## src/rtl/uart_rx_edge_bit_sampler.sv

```systemverilog
// UART RX oversampling stage: edge/bit counters, 3-sample majority vote of each bit,
// and the start-bit glitch flag consumed by the RX control FSM.
module uart_rx_edge_bit_sampler #(
    parameter int unsigned PRESCALE = 8,
    parameter int unsigned EDGE_W   = 3
) (
    input  logic              CLK,
    input  logic              RST,
    input  logic              RX_in,
    input  logic              edge_bit_en,
    input  logic              dat_samp_en,
    input  logic              strt_chk_en,
    output logic [EDGE_W-1:0] edge_cnt,
    output logic [3:0]        bit_cnt,
    output logic              sampled_bit,
    output logic              samp_done,
    output logic              strt_glitch
);

    localparam int unsigned       BIT_W     = 4;
    localparam int unsigned       MID       = PRESCALE / 2;
    localparam logic [EDGE_W-1:0] EDGE_LAST = EDGE_W'(PRESCALE - 1);
    localparam logic [EDGE_W-1:0] CAP0      = EDGE_W'(MID - 2);
    localparam logic [EDGE_W-1:0] CAP1      = EDGE_W'(MID - 1);
    localparam logic [EDGE_W-1:0] CAP2      = EDGE_W'(MID);
    localparam logic [BIT_W-1:0]  BIT_MAX   = BIT_W'(15);

    logic [EDGE_W-1:0] edge_cnt_q, edge_cnt_d;
    logic [BIT_W-1:0]  bit_cnt_q,  bit_cnt_d;
    logic              s0_q, s0_d;
    logic              s1_q, s1_d;
    logic              s2_q, s2_d;
    logic              sampled_bit_q, sampled_bit_d;
    logic              samp_done_q,   samp_done_d;

    // Next-state: counters, sample capture and majority update
    always_comb begin
        edge_cnt_d    = edge_cnt_q;
        bit_cnt_d     = bit_cnt_q;
        s0_d          = s0_q;
        s1_d          = s1_q;
        s2_d          = s2_q;
        sampled_bit_d = sampled_bit_q;
        samp_done_d   = 1'b0;

        if (!edge_bit_en) begin
            edge_cnt_d = '0;
            bit_cnt_d  = '0;
        end else if (edge_cnt_q == EDGE_LAST) begin
            edge_cnt_d = '0;
            if (bit_cnt_q != BIT_MAX) begin
                bit_cnt_d = bit_cnt_q + BIT_W'(1);
            end
        end else begin
            edge_cnt_d = edge_cnt_q + EDGE_W'(1);
        end

        if (dat_samp_en) begin
            if (edge_cnt_q == CAP0) begin
                s0_d = RX_in;
            end
            if (edge_cnt_q == CAP1) begin
                s1_d = RX_in;
            end
            // Third sample is voted in the same cycle it is captured
            if (edge_cnt_q == CAP2) begin
                s2_d          = RX_in;
                sampled_bit_d = (s0_q & s1_q) | (s0_q & s2_d) | (s1_q & s2_d);
                samp_done_d   = 1'b1;
            end
        end
    end

    always_ff @(posedge CLK or posedge RST) begin
        if (RST) begin
            edge_cnt_q    <= '0;
            bit_cnt_q     <= '0;
            s0_q          <= 1'b1;
            s1_q          <= 1'b1;
            s2_q          <= 1'b1;
            sampled_bit_q <= 1'b1;
            samp_done_q   <= 1'b0;
        end else begin
            edge_cnt_q    <= edge_cnt_d;
            bit_cnt_q     <= bit_cnt_d;
            s0_q          <= s0_d;
            s1_q          <= s1_d;
            s2_q          <= s2_d;
            sampled_bit_q <= sampled_bit_d;
            samp_done_q   <= samp_done_d;
        end
    end

    assign edge_cnt    = edge_cnt_q;
    assign bit_cnt     = bit_cnt_q;
    assign sampled_bit = sampled_bit_q;
    assign samp_done   = samp_done_q;

    // Settles after the mid-bit update so the FSM can test it at the last edge of bit 0
    assign strt_glitch = strt_chk_en & sampled_bit_q & (bit_cnt_q == BIT_W'(0))
                       & (edge_cnt_q > CAP2);

endmodule

```

## config.mk

```make
export PLATFORM = asap7
export DESIGN_NAME = uart_rx_edge_bit_sampler
export DESIGN_NICKNAME = d
export VERILOG_FILES = /design/src/rtl/uart_rx_edge_bit_sampler.sv
export SDC_FILE = /design/constraint.sdc
export NUM_CORES = 1
export LEC_CHECK = 0
export BUFFER_PORTS_ARGS = -buffer_cell BUFx3_ASAP7_75t_R
export CAP_MARGIN = 0
export CORE_AREA = 1 1 5.1 5.3
export CORNER = BC
export DETAILED_ROUTE_END_ITERATION = 12
export DIE_AREA = 0 0 6.1 6.3
export GPL_ROUTABILITY_DRIVEN = 0
export PLACE_DENSITY_LB_ADDON = 0.3
export SLEW_MARGIN = 20
export SYNTH_ARGS = -nofsm -noshare
export SYNTH_HDL_FRONTEND = slang
export SYNTH_SLANG_ARGS = --single-unit
```

## constraint.sdc

```tcl
# times in ps, capacitances in fF
create_clock -name CLK -period 380 [get_ports CLK]
set_input_delay 38 -clock CLK [delete_from_list [all_inputs] [get_ports CLK]]
set_output_delay 38 -clock CLK [all_outputs]
set_load 5 [all_outputs]
```

==> impl_metrics.json, run 1 <==
{
  "grt_pass1_vias": 655,
  "grt_overflow_total": 0,
  "route.detailed.wl_per_inst_um": 1.31,
  "syn_inst": 62,
  "hp-class": "in -> async",
  "post_cts_resized": 0,
  "cp_max_fo": 10,
  "num_vias": 614,
  "grt_pass1_wl_um": 270,
  "start_kind": "register",
  "cp_slowest_cell": "DFFASRHQNx1",
  "synth_area_um2": 8.76,
  "clk_pin_slew_ps": 16,
  "port_buffers": 15,
  "fin_hold_ws_ps": 21.1,
  "layout.nets": 95,
  "yosys_register_bits": 11,
  "wl_um": 155,
  "synth_top_area_share_pct": 47.6,
  "die_area_um2": 38.4,
  "yosysSeqAreaShare_pct": 47.6,
  "status": "finished clean",
  "fill_cells": 95,
  "drt_iter0_markers": 11,
  "synth-async-reset-ratio_pct": 100,
  "drive_gt1_share_pct": 36.4,
  "synth_xor_area_share_pct": 1.83,
  "clock_latency_ps": 29,
  "die_h_um": 6.30,
  "clock_tree.root_cell": "BUFx2",
  "htree_levels": 1,
  "layout_setup_ws_ps": 158,
  "worst_clock_skew_ps": 1.64,
  "cpPeakStageDelay_ps": 68,
  "first_pass_iters": 4,
  "cts_hold_buf": 0,
  "ys_types": 26,
  "area_growth_pct": 29.4,
  "criticalPathCategory": "reg -> out",
  "totalNegativeSetupSlack_ps": 0,
  "ant_nets": 0,
  "clock.fmax_mhz": 4510,
  "cts.sinks": 11,
  "remaining_drc_errors": 0,
  "ios": 16,
  "cts_tree": "built",
  "ff2ff_setup_slack_ps": 217,
  "syn_area_per_cell_um2": 0.141,
  "core_area_um2": 16.4,
  "slew_viol_final": 0,
  "p_per_area_mw_per_mm2": 8670,
  "finalCritPeriodShare_pct": 58.4,
  "post-synth-top-count-cell": "INVx1",
  "synthSimpleGateAreaFrac_pct": 25.5,
  "worstMarginPinSlew_ps": 72.9,
  "crit_path_end_kind": "output pin",
  "hold_viol_final": 0,
  "die_w_um": 6.10,
  "numCtsBuffers": 3,
  "yosys.area.top_type": "DFFASRHQNx1",
  "num_rows": 15,
  "synth_ff_type": "DFFASRHQNx1",
  "dp_hpwl_um": 120,
  "power_mw": 0.0983,
  "path_cells": "NAND2x1 -> AND5x1 -> AND4x1 -> BUFx3",
  "synth_fa_ha_area_share_pct": 1.50,
  "ys_warn_count": 1,
  "max_cap_viol_count": 0,
  "grt_start_max_net_pins": 12,
  "maxSlewHeadroom_pct": 77.2,
  "cp.arrival_ps": 184,
  "min_period_ps": 222,
  "synth_comb_area_leader": "simple AND/OR/NAND/NOR gates",
  "postCtsSetupBuffers": 0,
  "leakagePower_nw": 5.65,
  "initial_core_util_pct": 53.4,
  "cts.path.max_buffers": 2,
  "yosys-top-cells-count": "INVx1 (13), DFFASRHQNx1 (11), NAND2x1 (5)",
  "n_antenna_cell": 0,
  "via_per_inst": 5.20,
  "ir_drop_mv": 2.07,
  "synth_area_leaders": "DFFASRHQNx1 (48%), INVx1 (6.5%), AOI21x1 (5.3%)",
  "synth_compound_gate_area_share_pct": 12.8,
  "grt_setup_unrepaired": "no",
  "setup-violations-final": 0,
  "worstPathRequired_ps": 342,
  "grt_usage_pct": 5.52,
  "dp_slack_ps": 192
}
==> flip-flops by register name (all words and copies together) (netlist names) <==
register and cells:
s1_q 1, bit_cnt 4, s0_q 1, samp_done 1
edge_cnt 3, sampled_bit 1
==> power breakdown <==
| part | total, mW | leakage, nW | internal, mW | switching [mW] |
|---|---|---|---|---|
| registers | 0.0441 | 1.20 | 0.0380 | 0.00609 |
| logic | 0.0258 | 4.28 | 0.0126 | 0.0132 |
| clock network | 0.0284 | 0.174 | 0.0140 | 0.0145 |
==> layout make-up <==
cell class | instances | area [µm²] | share of cell area [%]
Sequential cell | 11 | 4.17 | 36.8
Multi-Input combinational cell | 34 | 3.65 | 32.1
Timing Repair Buffer | 15 | 1.31 | 11.6
Tap cell | 30 | 0.875 | 7.71
Inverter | 13 | 0.569 | 5.01
Tie cell | 11 | 0.481 | 4.24
Clock buffer | 4 | 0.292 | 2.57
==> layout by cell type, fill, tap and decap left out, types with 2 or more instances in the layout <==
master,instances
AOI21x1,4
INVx1,13
DFFASRHQNx1,11
OA211x2,2
OR3x1,2
BUFx3,15
OR4x1,2
AND2x2,3
TIEHIx1,11
BUFx2,4
AND5x1,2
NAND2x1,5
AND3x1,2
==> metrics by stage <==
| step | std cells | util [%] | cell area, µm² |
|---|---|---|---|
| 5_1_grt | 118 | 69.2 | 11.3 |
| 3_5_place_dp | 114 | 67.4 | 11.1 |
| 2_1_floorplan | 72 | - | 9.20 |
| 6_report | 118 | 69.2 | 11.3 |
| 4_1_cts | 118 | 69.2 | 11.3 |
| 3_3_place_gp | 114 | 67.4 | 11.1 |
==> layer usage <==
layer	part of all wire, %	routed length, µm	GRT usage (%)	vias up
M3	52	81	10.7	27
M5	5.8	9	3.05	0
M2	34	52	11.3	331
M4	7.1	11	2.18	12
M7	0	0	0	-
M6	0	0	0	0
M1	-	-	-	244
==> worst max-delay path: cells and delay by family, from the launching register on <==
kind | cells | cell delay, ps
buffers and inverters | 1 | 17
and+or+nand+nor | 3 | 69
DFF | 1 | 68
==> cell families after synthesis <==
family                     Yosys count
AOI/OAI and AO/OA                    9
xor gates and xnor gates             1
adders and majority gates            1
buffers and inverters               16
DFF                                 11
other                                1
and+or+nand+nor                     23
==> path summary, 6_finish.rpt <==
path | start | end | depth (start not counted)
worst max-delay path | edge_cnt[0] | strt_glitch | 4
worst min-delay path | RST | bit_cnt[3] | 2
worst max register to register | edge_cnt[0] | bit_cnt[3] | 3
worst min register to register | s1_q | s1_q | 1
max in group asynchronous | RST | s1_q | 2
min in group CLK | edge_bit_en | bit_cnt[2] | 2
Power figures use the tool's default switching activity.
==> run 2, diff against run 1 <==
- ABC_AREA: default -> 1
- CORE_AREA: 1 1 5.1 5.3 -> default
- CORE_UTILIZATION: default -> 53
- DIE_AREA: 0 0 6.1 6.3 -> default
- clock period: 380 -> 210 ps (I/O delays scaled with it)
==> run 2 against run 1 <==
- design area is 13% higher
- routed wire length is 7.7% higher
- non-clock buffer count is 2 higher
==> impl_metrics.json, run 2 <==
{
  "min_period_ps": 186,
  "ys_types": 21,
  "syn_area_per_cell_um2": 0.134,
  "core_area_um2": 17.5,
  "grt_pass1_wl_um": 279,
  "post_cts_resized": 0,
  "path_cells": "INVx2 -> NAND2x1 -> AND4x1 -> BUFx3",
  "slew_viol_final": 0,
  "dp_hpwl_um": 137,
  "fill_cells": 107,
  "grt_usage_pct": 5.52,
  "synth_area_leaders": "DFFASRHQNx1 (41%), NOR2x1 (8.6%), NAND2x1 (7.7%)",
  "grt_overflow_total": 0,
  "multi_input_area_um2": 4.68,
  "grt_setup_unrepaired": "no",
  "synth_ff_type": "DFFASRHQNx1",
  "worst_clock_skew_ps": 1.63,
  "r2r_start": "edge_cnt[0]",
  "ant_nets": 0,
  "yosys.area.top_type": "DFFASRHQNx1",
  "num_vias": 693,
  "numCtsBuffers": 3,
  "synth_area_um2": 10.2,
  "area_growth_pct": 26.7,
  "gr-usage-m4_pct": 1.73,
  "start_kind": "register",
  "grtUsagem3_pct": 10.1,
  "maxSlewHeadroom_pct": 76.6,
  "cts.sinks": 11,
  "port_buffers": 15,
  "initial_core_util_pct": 58.1,
  "ff2ff_setup_slack_ps": 61,
  "yosys-top-cells-count": "DFFASRHQNx1 (11), INVx1 (11), NOR2x1 (10)",
  "criticalPathCategory": "reg -> out",
  "layout.nets": 111,
  "clock_tree.root_cell": "BUFx2",
  "remaining_drc_errors": 0,
  "ios": 16,
  "power_frac_seq_pct": 39.1,
  "switching_power_mw": 0.0834,
  "setup-violations-final": 0,
  "power_frac_clock_pct": 24.0,
  "route.detailed.wl_per_inst_um": 1.25,
  "totalNegativeSetupSlack_ps": 0,
  "die_area_um2": 40.7,
  "p_int_mw": 0.134,
  "grt_start_max_net_pins": 12,
  "top_usage_layer": "M2",
  "die_h_um": 6.38,
  "leakagePower_nw": 6.16,
  "worstPathRequired_ps": 189,
  "swShare_pct": 38.4,
  "crit_path_start": "edge_cnt[2]",
  "p_per_area_mw_per_mm2": 16900,
  "worstMarginPinSlew_ps": 74.8,
  "num_rows": 15,
  "max_cap_viol_count": 0,
  "largest_register_ffs": 4,
  "cts.path.max_buffers": 2,
  "layout_common_cells": "BUFx3 (17), INVx1 (11), DFFASRHQNx1 (11), TIEHIx1 (11), NOR2x1 (10)",
  "die_w_um": 6.38,
  "syn_inst": 76,
  "n_antenna_cell": 0,
  "ff_latch_area_um2": 4.17,
  "cts_tree": "built",
  "hold_viol_final": 0,
  "ir_drop_mv": 5.21,
  "comb_power_share_pct": 36.9,
  "power_mw": 0.217,
  "cpPeakStageDelay_ps": 65,
  "yosysSeqAreaShare_pct": 41.0,
  "gr-usage-m2_pct": 12.0,
  "synth_top_area_share_pct": 41.0,
  "r2r-end": "bit_cnt[2]",
  "crit_path_end_kind": "output pin",
  "via_per_inst": 5.17,
  "final_util_pct": 73.6,
  "drt_iter0_markers": 8,
  "drive_gt1_share_pct": 32.7,
  "hp-class": "in -> async",
  "wl_um": 167,
  "cp_max_fo": 7,
  "stdcell_count": 134,
  "grt_pass1_vias": 657,
  "ff2ff_path_depth": 6,
  "layout_commonest_cell": "BUFx3",
  "cp_slowest_cell": "DFFASRHQNx1",
  "cp.arrival_ps": 165,
  "fin_hold_ws_ps": 3.76,
  "htree_levels": 1,
  "dp_cells": 130,
  "first_pass_iters": 2,
  "worstSetupEndpoint": "strt_glitch",
  "clock_latency_ps": 30,
  "yosys_register_bits": 11,
  "status": "finished clean",
  "cts_hold_buf": 0,
  "synth-async-reset-ratio_pct": 100,
  "postCtsSetupBuffers": 0,
  "clock.fmax_mhz": 5370,
  "clk_pin_slew_ps": 16,
  "finalCritPeriodShare_pct": 88.6,
  "ys_warn_count": 1
}
run 2: worst min path at each step:
stage / start / endpoint / slack, ps / cells after the start
after floorplan: RST / bit_cnt[0] / 22 / 1
after global placement: RST / samp_done / 37 / 2
after detailed placement: RST / samp_done / 37 / 2
after CTS: RX_in / s1_q / 4 / 2
after global routing: RX_in / s1_q / 3 / 2
final: RST / bit_cnt[3] / 4 / 2
run 2: per-stage QoR:
stage	instance area (µm²)	worst slack [ps]
2_1_floorplan	10.6	52.4
3_3_place_gp	12.6	61.5
3_5_place_dp	12.6	59.1
4_1_cts	12.9	24.5
5_1_grt	12.9	19.1
6_report	12.9	23.9
run 2: cell type report:
type	instances	area share (%)
inverters	15	6.91
flip-flops and latches	11	32.4
multi-input cells	46	36.4
well taps	30	6.80
repair buffers	17	11.6
clock buffers	4	2.27
tie cells	11	3.74
run 2: critical path: cells and delay by family (launching register included):
family	cells	cell delay, ps
buffers and inverters	2	30
flip-flops	1	65
AND/OR/NAND/NOR	2	39
run 2: kinds of logic after synthesis:
group,synth area share (%)
and+or+nand+nor,30.0
buffers and inverters,12.5
AOI/OAI and AO/OA,13.2
DFF,41.0
xor gates and xnor gates,1.58
adders and majority gates,1.29
other,0.430
run 2: power groups by stage:
| stage | logic [mW] | registers (mW) | clock network, mW |
|---|---|---|---|
| after detailed placement | 0.0806 | 0.0866 | 0 |
| final | 0.0802 | 0.0849 | 0.0521 |
| after CTS | 0.0808 | 0.0850 | 0.0526 |
| after global placement | 0.0799 | 0.0862 | 0 |
| after floorplan | 0.0641 | 0.0859 | 0 |
| after global routing | 0.0835 | 0.0856 | 0.0556 |
run 2: metal layers:
metal  routed length (µm)  vias to the layer above
M1                      -                      277
M6                      0                        0
M5                      9                        0
M2                     64                      369
M7                      0                        -
M3                     80                       35
M4                     13                       12
==> run 3, diff against run 2 <==
--- a/config.mk
+++ b/config.mk
@@ -15,3 +15,3 @@
 export PLACE_DENSITY_LB_ADDON = 0.3
-export SLEW_MARGIN = 20
+export REMOVE_ABC_BUFFERS = 1
 export SYNTH_ARGS = -nofsm -noshare
--- a/constraint.sdc
+++ b/constraint.sdc
@@ -4,2 +4,2 @@
 set_output_delay 21 -clock CLK [all_outputs]
-set_load 5 [all_outputs]
+set_load 10 [all_outputs]
==> run 3 against run 2 <==
- first-iteration DRC count grew 13%
- routed wire length shrank 2.4%
- highest routed layer unchanged
- sequential power is essentially flat
- clock power is essentially flat
- die area is the same
- worst hold slack gained 0.35 ps
- largest cell class unchanged
- sequential cell count is the same
- global-route usage shrank 0.25 points
- sequential share of layout area is the same
- combinational power grew 16%
==> impl_metrics.json, run 3 (synthesized netlist as in run 2, its figures left out) <==
{
  "status": "finished clean",
  "initial_core_util_pct": 58.1,
  "clk_pin_slew_ps": 15,
  "layout.nets": 111,
  "port_buffers": 15,
  "crit_buf_inv": 2,
  "comb_power_share_pct": 40.5,
  "htree_levels": 1,
  "cts.path.max_buffers": 2,
  "maxSlewHeadroom_pct": 77.3,
  "dp_hpwl_um": 135,
  "grt_pass1_vias": 668,
  "final_util_pct": 73.6,
  "slew_viol_final": 0,
  "num_rows": 15,
  "switching_power_mw": 0.0964,
  "die_area_um2": 40.7,
  "numCtsBuffers": 3,
  "p_per_area_mw_per_mm2": 17900,
  "first_pass_iters": 2,
  "p_int_mw": 0.134,
  "area_growth_pct": 26.7,
  "num_vias": 697,
  "worstMarginPinSlew_ps": 72.5,
  "criticalPathCategory": "reg -> out",
  "drt_iter0_markers": 9,
  "cp_max_fo": 7,
  "min_period_ps": 191,
  "layout_commonest_cell": "BUFx3",
  "power_frac_clock_pct": 22.7,
  "layout_common_cells": "BUFx3 (17), INVx1 (11), DFFASRHQNx1 (11), TIEHIx1 (11), NOR2x1 (10)",
  "route.detailed.wl_per_inst_um": 1.22,
  "hp-class": "in -> async",
  "grt_setup_unrepaired": "no",
  "grt_start_max_net_pins": 12,
  "drive_gt1_share_pct": 32.7,
  "grt_usage_pct": 5.27,
  "cts_hold_buf": 0,
  "cts.sinks": 11,
  "largest_register_ffs": 4,
  "final_area_um2": 12.9,
  "cp_slowest_cell": "DFFASRHQNx1",
  "swShare_pct": 41.8,
  "cp.arrival_ps": 170,
  "leakagePower_nw": 6.16,
  "n_antenna_cell": 0,
  "cts_tree": "built",
  "ant_nets": 0,
  "max_cap_viol_count": 0,
  "remaining_drc_errors": 0,
  "setup-violations-final": 0,
  "clock.fmax_mhz": 5240,
  "worst_clock_skew_ps": 1.56,
  "via_per_inst": 5.20,
  "wl_um": 163,
  "totalNegativeSetupSlack_ps": 0,
  "ios": 16,
  "ir_drop_mv": 6.73,
  "path_cells": "INVx2 -> NAND2x1 -> AND4x1 -> BUFx3",
  "worstPathRequired_ps": 189,
  "finalCritPeriodShare_pct": 90.8,
  "power_frac_seq_pct": 36.8,
  "cp_top_family": "flip-flops",
  "clock_latency_ps": 30,
  "postCtsSetupBuffers": 0,
  "post_cts_resized": 0,
  "start_kind": "register",
  "hold_viol_final": 0,
  "clock_tree.root_cell": "BUFx2",
  "crit_path_end_kind": "output pin",
  "grt_pass1_wl_um": 273,
  "die_w_um": 6.38,
  "die_h_um": 6.38,
  "cpPeakStageDelay_ps": 65,
  "fin_hold_ws_ps": 4.10,
  "core_area_um2": 17.5,
  "grt_overflow_total": 0,
  "dpl-instance-area_um2": 12.6
}
-- run 3: cell counts in the layout (fill, tap and decap cells not counted) --
Identical to the previous run, type by type.
-- run 3: final timing paths --
kind	startpoint	endpoint	slack (ps)	cells past startpoint
hold reg to reg	sampled_bit	sampled_bit	46	3
max in group asynchronous	RST	s0_q	171	2
min in group CLK	RX_in	s1_q	4	2
setup reg to reg	edge_cnt[1]	bit_cnt[2]	66	6
setup / recovery	edge_cnt[2]	strt_glitch	19	4
hold / removal	RST	samp_done	4	2
-- run 3: metal layers --
metal,routed length (µm),GRT usage (%),part of all wire (%),up-vias
M7,0,0,0,-
M6,0,0,0,0
M2,68,12.0,42,372
M1,-,-,-,277
M3,70,9.31,43,40
M5,8,2.71,4.9,0
M4,15,2.14,9.2,8
-- run 3: final cells by class --
class / instances / area (µm²)
multi-input cells: 46 / 4.68
fillers: 110 / 4.62
flip-flops and latches: 11 / 4.17
repair buffers: 17 / 1.49
inverters: 15 / 0.889
well taps: 30 / 0.875
tie cells: 11 / 0.481
clock buffers: 4 / 0.292
-- run 3: power groups by stage --
| stage | combinational (mW) | clock (mW) | sequential [mW] |
|---|---|---|---|
| CTS | 0.0939 | 0.0527 | 0.0847 |
| finish | 0.0934 | 0.0523 | 0.0847 |
| global placement | 0.0933 | 0 | 0.0859 |
| floorplan | 0.0712 | 0 | 0.0882 |
| detailed placement | 0.0937 | 0 | 0.0862 |
| global route | 0.0965 | 0.0554 | 0.0851 |
-- run 3: stage by stage --
step	power [mW]	setup WS (ps)	cells
global placement	0.179	56.2	130
detailed placement	0.180	53.7	130
CTS	0.231	19.7	134
finish	0.230	19.3	134
floorplan	0.159	28.6	83
global route	0.237	12.6	134
